--- src/rtl/uart_rx_edge_sampler_if.sv ---
// Signal bundle between the UART receive FSM (master) and the edge sampler (slave).
// The FSM drives line, enables and prescale; the sampler returns counters and voted bits.
interface uart_rx_edge_sampler_if;
  logic       rx_in;
  logic       enable;
  logic       dat_samp_en;
  logic [5:0] prescale;
  logic       rx_sync;
  logic [4:0] edge_cnt;
  logic [3:0] bit_cnt;
  logic       sampled_bit;
  logic       samp_valid;
  logic       cfg_err;

  modport master (
    output rx_in, enable, dat_samp_en, prescale,
    input  rx_sync, edge_cnt, bit_cnt, sampled_bit, samp_valid, cfg_err
  );

  modport slave (
    input  rx_in, enable, dat_samp_en, prescale,
    output rx_sync, edge_cnt, bit_cnt, sampled_bit, samp_valid, cfg_err
  );
endinterface

--- src/rtl/uart_rx_edge_sampler.sv ---
// UART oversample edge/bit counter with 3-point majority vote; rx_sync lags rx_in by SYNC_STAGES clocks,
// sampled_bit/samp_valid appear at edge P/2+2. No backpressure: samp_valid is a one-cycle pulse.
module uart_rx_edge_sampler #(
  parameter int SYNC_STAGES = 2
) (
  input  logic                  clk,
  input  logic                  reset_n,
  uart_rx_edge_sampler_if.slave bus
);

  logic [SYNC_STAGES-1:0] sync_q;
  logic                   rx_sync;
  logic                   enable_q;
  logic                   run_q;
  logic [5:0]             p_q;
  logic                   cfg_err_q;
  logic [4:0]             edge_q;
  logic [3:0]             bit_q;
  logic                   s0_q;
  logic                   s1_q;
  logic                   got0_q;
  logic                   got1_q;
  logic                   sampled_q;
  logic                   valid_q;

  logic       start;
  logic       active;
  logic       legal;
  logic [5:0] ec6;
  logic [5:0] half;
  logic       at_wrap;
  logic       vote;

  always_ff @(posedge clk or negedge reset_n) begin
    if (!reset_n) sync_q <= '1;
    else          sync_q <= {sync_q[SYNC_STAGES-2:0], bus.rx_in};
  end

  assign rx_sync = sync_q[SYNC_STAGES-1];

  // enable_q resets high so an enable held through reset is not seen as a rising edge
  assign start   = bus.enable & ~enable_q;
  assign active  = bus.enable & (run_q | ~enable_q);
  assign legal   = (bus.prescale == 6'd8) || (bus.prescale == 6'd16) || (bus.prescale == 6'd32);
  assign ec6     = {1'b0, edge_q};
  assign half    = p_q >> 1;
  assign at_wrap = (ec6 == p_q - 6'd1);
  assign vote    = (s0_q & s1_q) | (s0_q & rx_sync) | (s1_q & rx_sync);

  always_ff @(posedge clk or negedge reset_n) begin
    if (!reset_n) begin
      enable_q  <= 1'b1;
      run_q     <= 1'b0;
      p_q       <= 6'd8;
      cfg_err_q <= 1'b0;
      edge_q    <= '0;
      bit_q     <= '0;
      s0_q      <= 1'b1;
      s1_q      <= 1'b1;
      got0_q    <= 1'b0;
      got1_q    <= 1'b0;
      sampled_q <= 1'b1;
      valid_q   <= 1'b0;
    end else begin
      enable_q <= bus.enable;
      run_q    <= active;
      valid_q  <= 1'b0;

      if (start) begin
        p_q       <= legal ? bus.prescale : 6'd8;
        cfg_err_q <= ~legal;
      end

      if (!active) begin
        edge_q <= '0;
        bit_q  <= '0;
        got0_q <= 1'b0;
        got1_q <= 1'b0;
      end else begin
        if (at_wrap) begin
          edge_q <= '0;
          if (bit_q != 4'd15) bit_q <= bit_q + 4'd1;
        end else begin
          edge_q <= edge_q + 5'd1;
        end

        // got0/got1 chain ensures a vote only follows two consecutive captured samples
        if (!bus.dat_samp_en) begin
          got0_q <= 1'b0;
          got1_q <= 1'b0;
        end else if (ec6 == half - 6'd1) begin
          s0_q   <= rx_sync;
          got0_q <= 1'b1;
          got1_q <= 1'b0;
        end else if (ec6 == half) begin
          if (got0_q) s1_q <= rx_sync;
          got1_q <= got0_q;
          got0_q <= 1'b0;
        end else if (ec6 == half + 6'd1) begin
          if (got1_q) begin
            sampled_q <= vote;
            valid_q   <= 1'b1;
          end
          got0_q <= 1'b0;
          got1_q <= 1'b0;
        end
      end
    end
  end

  assign bus.rx_sync     = rx_sync;
  assign bus.edge_cnt    = edge_q;
  assign bus.bit_cnt     = bit_q;
  assign bus.sampled_bit = sampled_q;
  assign bus.samp_valid  = valid_q;
  assign bus.cfg_err     = cfg_err_q;

endmodule

--- src/flat_wrapper.sv ---
// flat-port wrapper written by rule: the top's interface ports become plain ports
module uart_rx_edge_sampler_flat 
#(
  parameter int SYNC_STAGES = 2
)
  (clk, reset_n, bus_rx_in, bus_enable, bus_dat_samp_en, bus_prescale, bus_rx_sync, bus_edge_cnt, bus_bit_cnt, bus_sampled_bit, bus_samp_valid, bus_cfg_err);
  uart_rx_edge_sampler_if bus_i ();
  input  logic clk;
  input  logic reset_n;
  input wire logic [$bits(bus_i.rx_in)-1:0] bus_rx_in;
  input wire logic [$bits(bus_i.enable)-1:0] bus_enable;
  input wire logic [$bits(bus_i.dat_samp_en)-1:0] bus_dat_samp_en;
  input wire logic [$bits(bus_i.prescale)-1:0] bus_prescale;
  output wire logic [$bits(bus_i.rx_sync)-1:0] bus_rx_sync;
  output wire logic [$bits(bus_i.edge_cnt)-1:0] bus_edge_cnt;
  output wire logic [$bits(bus_i.bit_cnt)-1:0] bus_bit_cnt;
  output wire logic [$bits(bus_i.sampled_bit)-1:0] bus_sampled_bit;
  output wire logic [$bits(bus_i.samp_valid)-1:0] bus_samp_valid;
  output wire logic [$bits(bus_i.cfg_err)-1:0] bus_cfg_err;
  assign bus_i.rx_in = bus_rx_in;
  assign bus_i.enable = bus_enable;
  assign bus_i.dat_samp_en = bus_dat_samp_en;
  assign bus_i.prescale = bus_prescale;
  assign bus_rx_sync = bus_i.rx_sync;
  assign bus_edge_cnt = bus_i.edge_cnt;
  assign bus_bit_cnt = bus_i.bit_cnt;
  assign bus_sampled_bit = bus_i.sampled_bit;
  assign bus_samp_valid = bus_i.samp_valid;
  assign bus_cfg_err = bus_i.cfg_err;
  uart_rx_edge_sampler #(.SYNC_STAGES(SYNC_STAGES)) u_core (.clk(clk), .reset_n(reset_n), .bus(bus_i));
endmodule
--- config.mk ---
export PLATFORM = ihp-sg13g2
export DESIGN_NAME = uart_rx_edge_sampler_flat
export DESIGN_NICKNAME = d
export VERILOG_FILES = /design/src/rtl/uart_rx_edge_sampler_if.sv /design/src/rtl/uart_rx_edge_sampler.sv /design/src/flat_wrapper.sv
export SDC_FILE = /design/constraint.sdc
export NUM_CORES = 1
export LEC_CHECK = 0
export BUFFER_PORTS_ARGS = -buffer_cell sg13g2_buf_2
export CORE_MARGIN = 25
export CORE_UTILIZATION = 44
export DETAILED_ROUTE_END_ITERATION = 8
export PLACE_DENSITY = 0.68
export RECOVER_POWER = 100
export SETUP_SLACK_MARGIN = 0.4
export SYNTH_ARGS = -nofsm -noshare
export SYNTH_HDL_FRONTEND = slang
export SYNTH_SLANG_ARGS = --single-unit
--- constraint.sdc ---
create_clock -name clk -period 1.2 [get_ports clk]
set_input_delay 0.18 -clock clk [delete_from_list [all_inputs] [get_ports clk]]
set_output_delay 0.18 -clock clk [all_outputs]
set_load 0.02 [all_outputs]
Word level (Yosys, flattened, before mapping)

Index checks and enable logic that the tools add are counted.

Register bits after elaboration: 26
Bits in latches: 0
Memory bits (writable): 0
Memory bits (read-only): 0
Input port bits: 11
Output and inout port bits: 13
Word-level logic and storage cells: 68
Memories: 0

Add/sub/neg operators: 5
Multiply operators: 0
Div/mod/pow operators: 0
Magnitude comparators: 0
Equal/unequal tests: 11
Shifts and indexed selects: 0
Muxes and demuxes: 21
Bitwise gates (word level): 12
Reduce and logical (&&, ||, !) cells: 6

Operators with widths:

| cell                                                                   | count |
|---|---|
| 5-bit by 6-bit equality test with 1-bit output                         | 3 |
| 1-bit two-way mux                                                      | 15 |
| 4-bit two-way mux                                                      | 3 |
| 5-bit two-way mux                                                      | 2 |
| 5-bit by 1-bit adder with 6-bit output (second input constant)         | 1 |
| 6-bit by 4-bit equality test with 1-bit output (second input constant) | 1 |
| 6-bit by 5-bit equality test with 1-bit output (second input constant) | 1 |
| 6-bit equality test (second input constant)                            | 1 |
| 6-bit two-way mux                                                      | 1 |
| 6-bit AND reduction                                                    | 1 |
| 5-bit by 1-bit subtractor with 6-bit output (second input constant)    | 1 |
| 6-bit by 1-bit subtractor with 6-bit output (second input constant)    | 1 |
| 5-bit by 1-bit adder with 5-bit output (second input constant)         | 1 |
| 1-bit bitwise AND                                                      | 5 |
| 5-bit equality test                                                    | 1 |
| 5-bit != test (second input constant)                                  | 1 |
| 5-bit AND reduction                                                    | 1 |
| 4-bit by 1-bit adder with 4-bit output (second input constant)         | 1 |
| 2-bit != test (second input constant)                                  | 2 |
| 4-bit != test (second input constant)                                  | 1 |
| 1-bit NOT                                                              | 4 |
| 1-bit OR                                                               | 3 |
| 3-bit AND reduction                                                    | 1 |
| 1-bit logical OR                                                       | 2 |
| 2-bit AND reduction                                                    | 1 |

Depth between registers and ports, before layout

Gate-level depths: netlist (run 1).

Depth after elaboration: 7
Depth in mapped cells: 6
Mapped depth without buffers: 5

Worst setup path after synthesis (run 1)

No wires, ideal clock.

Kind: register to register
From: register u_core.edge_q[3], in the netlist u_core.bus.edge_cnt[3]
To: register u_core.sampled_q, in the netlist u_core.bus.sampled_bit
Library setup time: 122 ps
Arrival: 949 ps
Required time: 1078 ps
Path slack: 129 ps
Stages on the path, launching flop included: 5
Buffers on the path: 0
Clock period less this slack: 1071 ps
Path through: dfrbpq_1 -> xor2_1 -> nor4_2 -> and4_1 -> mux2_1

Word-level cells in the longest chain between the ends: 3
Elaborated cells on any way between the ends: 6
Those cells by class: 3 x eq/ne; 2 x bitwise; 1 x reduce/logical

RTL lines:

| what                                                                                         | line                                                   | RTL |
|---|---|---|
| start: declaration                                                                           | uart_rx_edge_sampler.sv:17                             | `logic [4:0] edge_q;` |
| start signal: assignment                                                                     | uart_rx_edge_sampler.sv:84                             | `edge_q <= edge_q + 5'd1;` |
| 5-bit by 6-bit equality test with 1-bit output / 5-bit equality test (equally long branches) | uart_rx_edge_sampler.sv:91, uart_rx_edge_sampler.sv:95 |  |
| 1-bit NOT (no line)                                                                          | -                                                      |  |
| 6-bit AND reduction (no line) *                                                              | -                                                      |  |
| end signal: assignment                                                                       | uart_rx_edge_sampler.sv:101                            | `sampled_q <= vote;` |
| end: declaration                                                                             | uart_rx_edge_sampler.sv:23                             | `logic sampled_q;` |

Every way passes the cells marked *; elsewhere a longest branch is shown, timed or not.
A chain may end at the register's enable or synchronous reset.

Worst setup path after layout (run 1)

From: register u_core.edge_q[3], in the netlist u_core.bus.edge_cnt[3]
To: register u_core.s0_q

Word-level cells in the longest chain between the ends: 2

RTL lines:

| what                                           | line                       | RTL |
|---|---|---|
| 5-bit by 6-bit equality test with 1-bit output | uart_rx_edge_sampler.sv:91 | `end else if (ec6 == half - 6'd1) begin` |
| 3-bit AND reduction (no line)                  | -                          |  |
| end signal: assignment                         | uart_rx_edge_sampler.sv:92 | `s0_q <= rx_sync;` |
| end: declaration                               | uart_rx_edge_sampler.sv:19 | `logic s0_q;` |

Every way passes these cells.

==> flow_summary_export.csv, run 1 <==
group,metric,value,unit
run_status,status,"complete, no violations",
die,num_rows,17,
drt,wl_per_cell,24.4,um
logic_synthesis,yosysTopAreaCellShare,0.544,
logic_synthesis,synthTopCellsByArea,"dfrbpq_1 54%, mux2_1 5.3%, o21ai_1 3.9%",
layout,drive_above_1_share,0.231,
layout,diodes,0,
timing,tightest_slew,0.230,ns
timing,drv_fanout,0,
power,p_leak,119,nW
drt,viasPerCell,5.93,
drt,drc,0,
timing,finalSetupTns,0,ns
critical_path,start_kind,"flop",
timing,setup_viol,0,
die,coreArea,4350,sq um
clock_network,cts_buffers,5,
placement,gp_congestion,0.475,
die,taps,0,
timing,finalHoldViolCount,0,
drt,wl_metal4,154,um
timing,clock.fmax,936,MHz
layout,n_fill_cell,233,
logic_synthesis,yosys_warnings,1,
logic_synthesis,yosysSeqAreaShare,0.544,
drt,wl_metal3,1590,um
clock_network,hold_buffers,0,
drt,vias,1026,
timing,final.min_clock_period,1.07,ns
power,pwr_density_cell,532,nW/um^2
die,start_util,0.476,
timing,maxSlewViolCount,0,
placement,place_hpwl,2840,um
grt,grt_pass1_wl,6750,um
drt,drt_iter0_drc,89,
logic_synthesis,synth_cells,114,
logic_synthesis,avgSynthCellArea,18.2,sq um
logic_synthesis,syn_area,2070,sq um
logic_synthesis,netlist-cell-type-count,26,
drt,wl_metal2,2480,um
critical_path,arrival,1.16,ns
clock_network,clockRootBuffer,"buf_2",
run,cap_violations,0,
die,io_pins,24,
timing,slew_headroom,0.908,
timing,rsz0062_at_grt,"yes",
clock_network,cts_tree,"built",
critical_path,worstPathMaxFanout,4,
timing,fin_crit_sh,0.890,
timing,finalWorstSetupSlack,0.132,ns
drt,first_pass_iters,4,
power,ir_worst_vdd,0.00411,V
min_path,min_path_type,"in -> reg",
critical_path,path_class,"reg -> reg",
critical_path,crit_required,1.29,ns
timing,skew,0.00388,ns
die,die_h,119,um
drt,routed_wl,4230,um
grt,gr-usage-all-layers,0.0443,
grt,antenna_found_initial,0,
clock_network,clkSinkCount,23,
drt,drtAntennaViolNets,0,
die,die_w,119,um
clock_network,clock_path_buffers,2,
die,die_area,14100,sq um
critical_path,end_kind,"flop",
logic_synthesis,ys_seq_elements,23,
layout,finalNetCount,183,
clock_network,clk_pin_slew_worst_paths,0.07,ns
grt,grt_pass1_vias,1046,
placement,port_buffers,23,
logic_synthesis,synth_nets,125,
clock_network,htree_num_levels,2,
placement,pre_cts_ws,0.136,ns
logic_synthesis,yosys.area.top_type,"dfrbpq_1",
layout,syn_to_final_growth,29.9,%
grt,overflow,0,
clock_network,worstSkewPairLatency,0.21,ns
grt,grt_max_degree,9,
[state kept, by name, summed over array words and instances, names as in the netlist, 2 cells and up]
register / count
u_core.bus.edge_cnt: 5
u_core.bus.bit_cnt: 4
u_core.p_q: 3
u_core.sync_q: 2
[layer usage]
layer / up-vias / part of all wire / global-route usage
Metal2: 467 / 0.59 / 0.124
Metal5: - / 0.00095 / 0
Metal3: 26 / 0.38 / 0.0589
Metal1: 531 / - / -
Metal4: 2 / 0.036 / 0.00301
[worst max-delay path, stage by stage (launching register included)]
cell and delay (ns):
dfrbpq_1 0.26, buf_1 0.13, and2_1 0.11, nand3b_1 0.09
o21ai_1 0.07, nand3_1 0.13, mux2_1 0.16
[path summary, 6_finish.rpt]
kind | from | endpoint | slack, ns | cells after the start
max | u_core.bus.edge_cnt[3] | u_core.s0_q | 0.13 | 6
min | bus_rx_in | u_core.sync_q[0] | 0.07 | 2
max reg2reg | u_core.bus.edge_cnt[3] | u_core.s0_q | 0.13 | 6
min reg2reg | u_core.sync_q[0] | u_core.sync_q[1] | 0.20 | 0
max in group asynchronous | reset_n | u_core.bus.edge_cnt[0] | 0.62 | 2
min in group asynchronous | reset_n | u_core.bus.bit_cnt[3] | 0.28 | 1
[cell usage after synthesis (all sizes together)]
library cell,count
nand2,6
a21oi,6
nand3,3
nand2b,3
o21ai,9
and4,2
inv,13
or4,1
and3,1
nand4,3
nor2,4
nor3,7
buf,1
a221oi,1
nor2b,2
xor2,4
mux2,7
dfrbpq,23
nor4,4
a21o,3
xnor2,4
and2,5
nand3b,2
[logic make-up after synthesis]
group,after synthesis,share of synthesized area
and+or+nand+nor,43,0.204
DFF,23,0.544
AOI/OAI and AO/OA,19,0.0911
buffers and inverters,14,0.0421
xor gates and xnor gates,8,0.0561
muxes,7,0.0622
[power breakdown]
part           internal (mW)  switching, mW
clock network          0.105          0.170
registers               1.05         0.0112
logic                 0.0401         0.0567
[stage by stage]
step / area [sq um] / util / power, mW / hold WS, ns / cells
2_1_floorplan: 2090 / - / 1.13 / 0.184 / 114
3_3_place_gp: 2320 / 0.533 / 1.17 / 0.186 / 140
3_5_place_dp: 2320 / 0.533 / 1.17 / 0.184 / 140
4_1_cts: 2560 / 0.589 / 1.44 / 0.0690 / 167
5_1_grt: 2690 / 0.618 / 1.48 / 0.0513 / 173
6_report: 2690 / 0.618 / 1.43 / 0.0747 / 173
[layout make-up]
| class | instances | area (sq um) | share of cell area |
|---|---|---|---|
| flip-flops and latches | 23 | 1130 | 0.422 |
| multi-input cells | 77 | 916 | 0.341 |
| repair buffers | 52 | 501 | 0.186 |
| inverters | 13 | 72.6 | 0.0270 |
| clock buffers | 7 | 59.9 | 0.0223 |
| clock inverters | 1 | 5.44 | 0.00202 |
[cell usage in the layout, fill, tap and decap left out, types with 4 or more instances in the layout]
master    instances
a21oi_1           6
and2_1            5
buf_1            36
buf_2            17
dfrbpq_1         19
dfrbpq_2          4
inv_1            13
mux2_1            6
nand2_1           6
nor3_2            5
o21ai_1           9
xnor2_1           4
xor2_1            4
[repair_timing]
| action | 4_1_cts | 5_1_grt |
|---|---|---|
| gates resized for setup | 7 | 18 |
| setup buffers | 19 | 6 |
| pin swaps | 10 | 7 |
| setup endpoints to repair | 12 | 22 |
| cloned | 0 | 0 |
| hold endpoints to repair | 0 | 0 |
Note: power is estimated with default switching activity, not from simulation.
==> run 2: changes to the inputs <==
- REMOVE_ABC_BUFFERS: not set -> 1
==> flow_summary_export.csv, run 2 (synthesis results as in run 1) <==
group,metric,value,unit
clock_network,htree_num_levels,2,
placement,place_hpwl,2870,um
drt,drtAntennaViolNets,0,
clock_network,clk_pin_slew_worst_paths,0.07,ns
die,die_w,119,um
layout,syn_to_final_growth,25.8,%
grt,gr-usage-all-layers,0.0425,
grt,grt_use_metal2,0.113,
critical_path,crit_required,1.25,ns
layout,largest_reg_flops,5,
layout,diodes,0,
placement,port_buffers,23,
timing,holdWs,0.0751,ns
die,die_h,119,um
critical_path,crit_buf_inv,1,
clock_network,clock_path_buffers,2,
critical_path,r2r-end,"u_core.got0_q",
clock_network,clkSinkCount,23,
timing,setup_viol,0,
min_path,holdCritStartpoint,"bus_rx_in",
clock_network,cts_tree,"built",
clock_network,worstSkewPairLatency,0.20,ns
timing,maxSlewViolCount,0,
die,die_area,14100,sq um
critical_path,start_kind,"flop",
drt,wl_per_cell,24.9,um
critical_path,crit_chain,"xor2_1 -> mux2_2 -> o21ai_1 -> nand3_1 -> buf_2 -> o21ai_1",
power,pwr_density_cell,538,nW/um^2
critical_path,worstRegToRegCells,6,
grt,gr-usage-metal4,0,
drt,routed_wl,4200,um
layout,drive_above_1_share,0.213,
layout,final_cell_mix,"31 x buf_1, 20 x buf_2, 20 x dfrbpq_1, 14 x inv_1, 9 x o21ai_1",
clock_network,cts_buffers,5,
critical_path,crit_family,"flip-flops",
grt,antenna_found_initial,0,
placement,gp_congestion,0.484,
critical_path,arrival,1.17,ns
grt,grt_pass1_vias,992,
critical_path,worstPathMaxFanout,4,
min_path,holdPathStages,2,
die,io_pins,24,
timing,skew,0.00640,ns
layout,finalNetCount,181,
grt,use_metal3,0.0630,
critical_path,cp_slowest_cell,"dfrbpq_1",
drt,viasPerCell,5.96,
run_status,status,"complete, no violations",
clock_network,hold_buffers,0,
die,taps,0,
timing,final.min_clock_period,1.12,ns
die,num_rows,17,
timing,tightest_slew,0.223,ns
grt,grt_max_degree,9,
grt,grt_pass1_wl,6390,um
critical_path,worst-r2r-setup-slack,0.08,ns
grt,overflow,0,
timing,finalHoldViolCount,0,
critical_path,cp.depth,6,
layout,final_common_cell,"buf_1",
timing,clock.fmax,891,MHz
critical_path,path_class,"reg -> reg",
min_path,min_to,"u_core.sync_q[0]",
drt,drt_iter0_drc,102,
clock_network,clockRootBuffer,"buf_2",
drt,drc,0,
critical_path,end_kind,"flop",
grt,busiest_layer,"Metal2",
critical_path,max_stage_delay,0.22,ns
power,p_leak,122,nW
run,cap_violations,0,
critical_path,timing.rr.start,"u_core.bus.edge_cnt[3]",
critical_path,critPathMostFrequentCell,"o21ai_1",
power,ir_worst_vdd,0.00544,V
timing,fin_crit_sh,0.935,
timing,rsz0062_at_grt,"yes",
die,coreArea,4350,sq um
timing,slew_headroom,0.911,
timing,drv_fanout,0,
die,start_util,0.476,
layout,final_cell_area,2600,sq um
min_path,min_path_type,"in -> reg",
placement,placed_area,2300,sq um
drt,vias,1007,
drt,first_pass_iters,4,
run 2: power by group:
group / switching (mW) / internal, mW / total [mW]
registers: 0.0102 / 1.05 / 1.06
clock network: 0.155 / 0.0859 / 0.241
logic: 0.0562 / 0.0431 / 0.0993
total: 0.222 / 1.18 / 1.40
run 2: per-layer routing:
layer   wire length (um)  part of all wire
Metal2              2320              0.55
Metal3              1710              0.41
Metal4               170             0.040
Metal5                 0                 0
run 2: worst max-delay path by stage:
stage,start,to
after floorplan,u_core.bus.edge_cnt[3],u_core.bus.sampled_bit
after global placement,u_core.bus.edge_cnt[3],u_core.s1_q
after detailed placement,u_core.bus.edge_cnt[3],u_core.s1_q
after CTS,u_core.p_q[4],u_core.s0_q
after global routing,u_core.bus.edge_cnt[3],u_core.got0_q
final,u_core.bus.edge_cnt[3],u_core.got0_q
run 2: worst register-to-register path, stage delays in order, from the launching register on:
cell	delay (ns)
dfrbpq_1	0.22
xor2_1	0.12
mux2_2	0.15
o21ai_1	0.12
nand3_1	0.18
buf_2	0.12
o21ai_1	0.07
run 2: area by class of cell:
class | instances | area [sq um]
clock buffer | 5 | 45.4
clock inverter | 1 | 5.44
fill | 235 | 1750
sequential | 23 | 1130
timing repair buffer | 50 | 446
inverter | 13 | 70.8
multi-input combinational | 77 | 904
run 2: metrics by stage:
stage | TNS (ns) | setup WS, ns | std cells | util | total power [mW]
after CTS | 0 | 0.175 | 164 | 0.590 | 1.41
final | 0 | 0.0778 | 169 | 0.599 | 1.40
after global placement | 0 | 0.138 | 141 | 0.529 | 1.16
after floorplan | 0 | 0.129 | 113 | - | 1.12
after global routing | -0.00609 | -0.00609 | 169 | 0.599 | 1.45
after detailed placement | 0 | 0.0850 | 141 | 0.529 | 1.17
run 2: what timing repair did:
| action | CTS | global route |
|---|---|---|
| setup buffers | 17 | 5 |
| endpoints found under the setup margin | 15 | 18 |
| pin swaps | 13 | 7 |
| resized for setup | 18 | 9 |
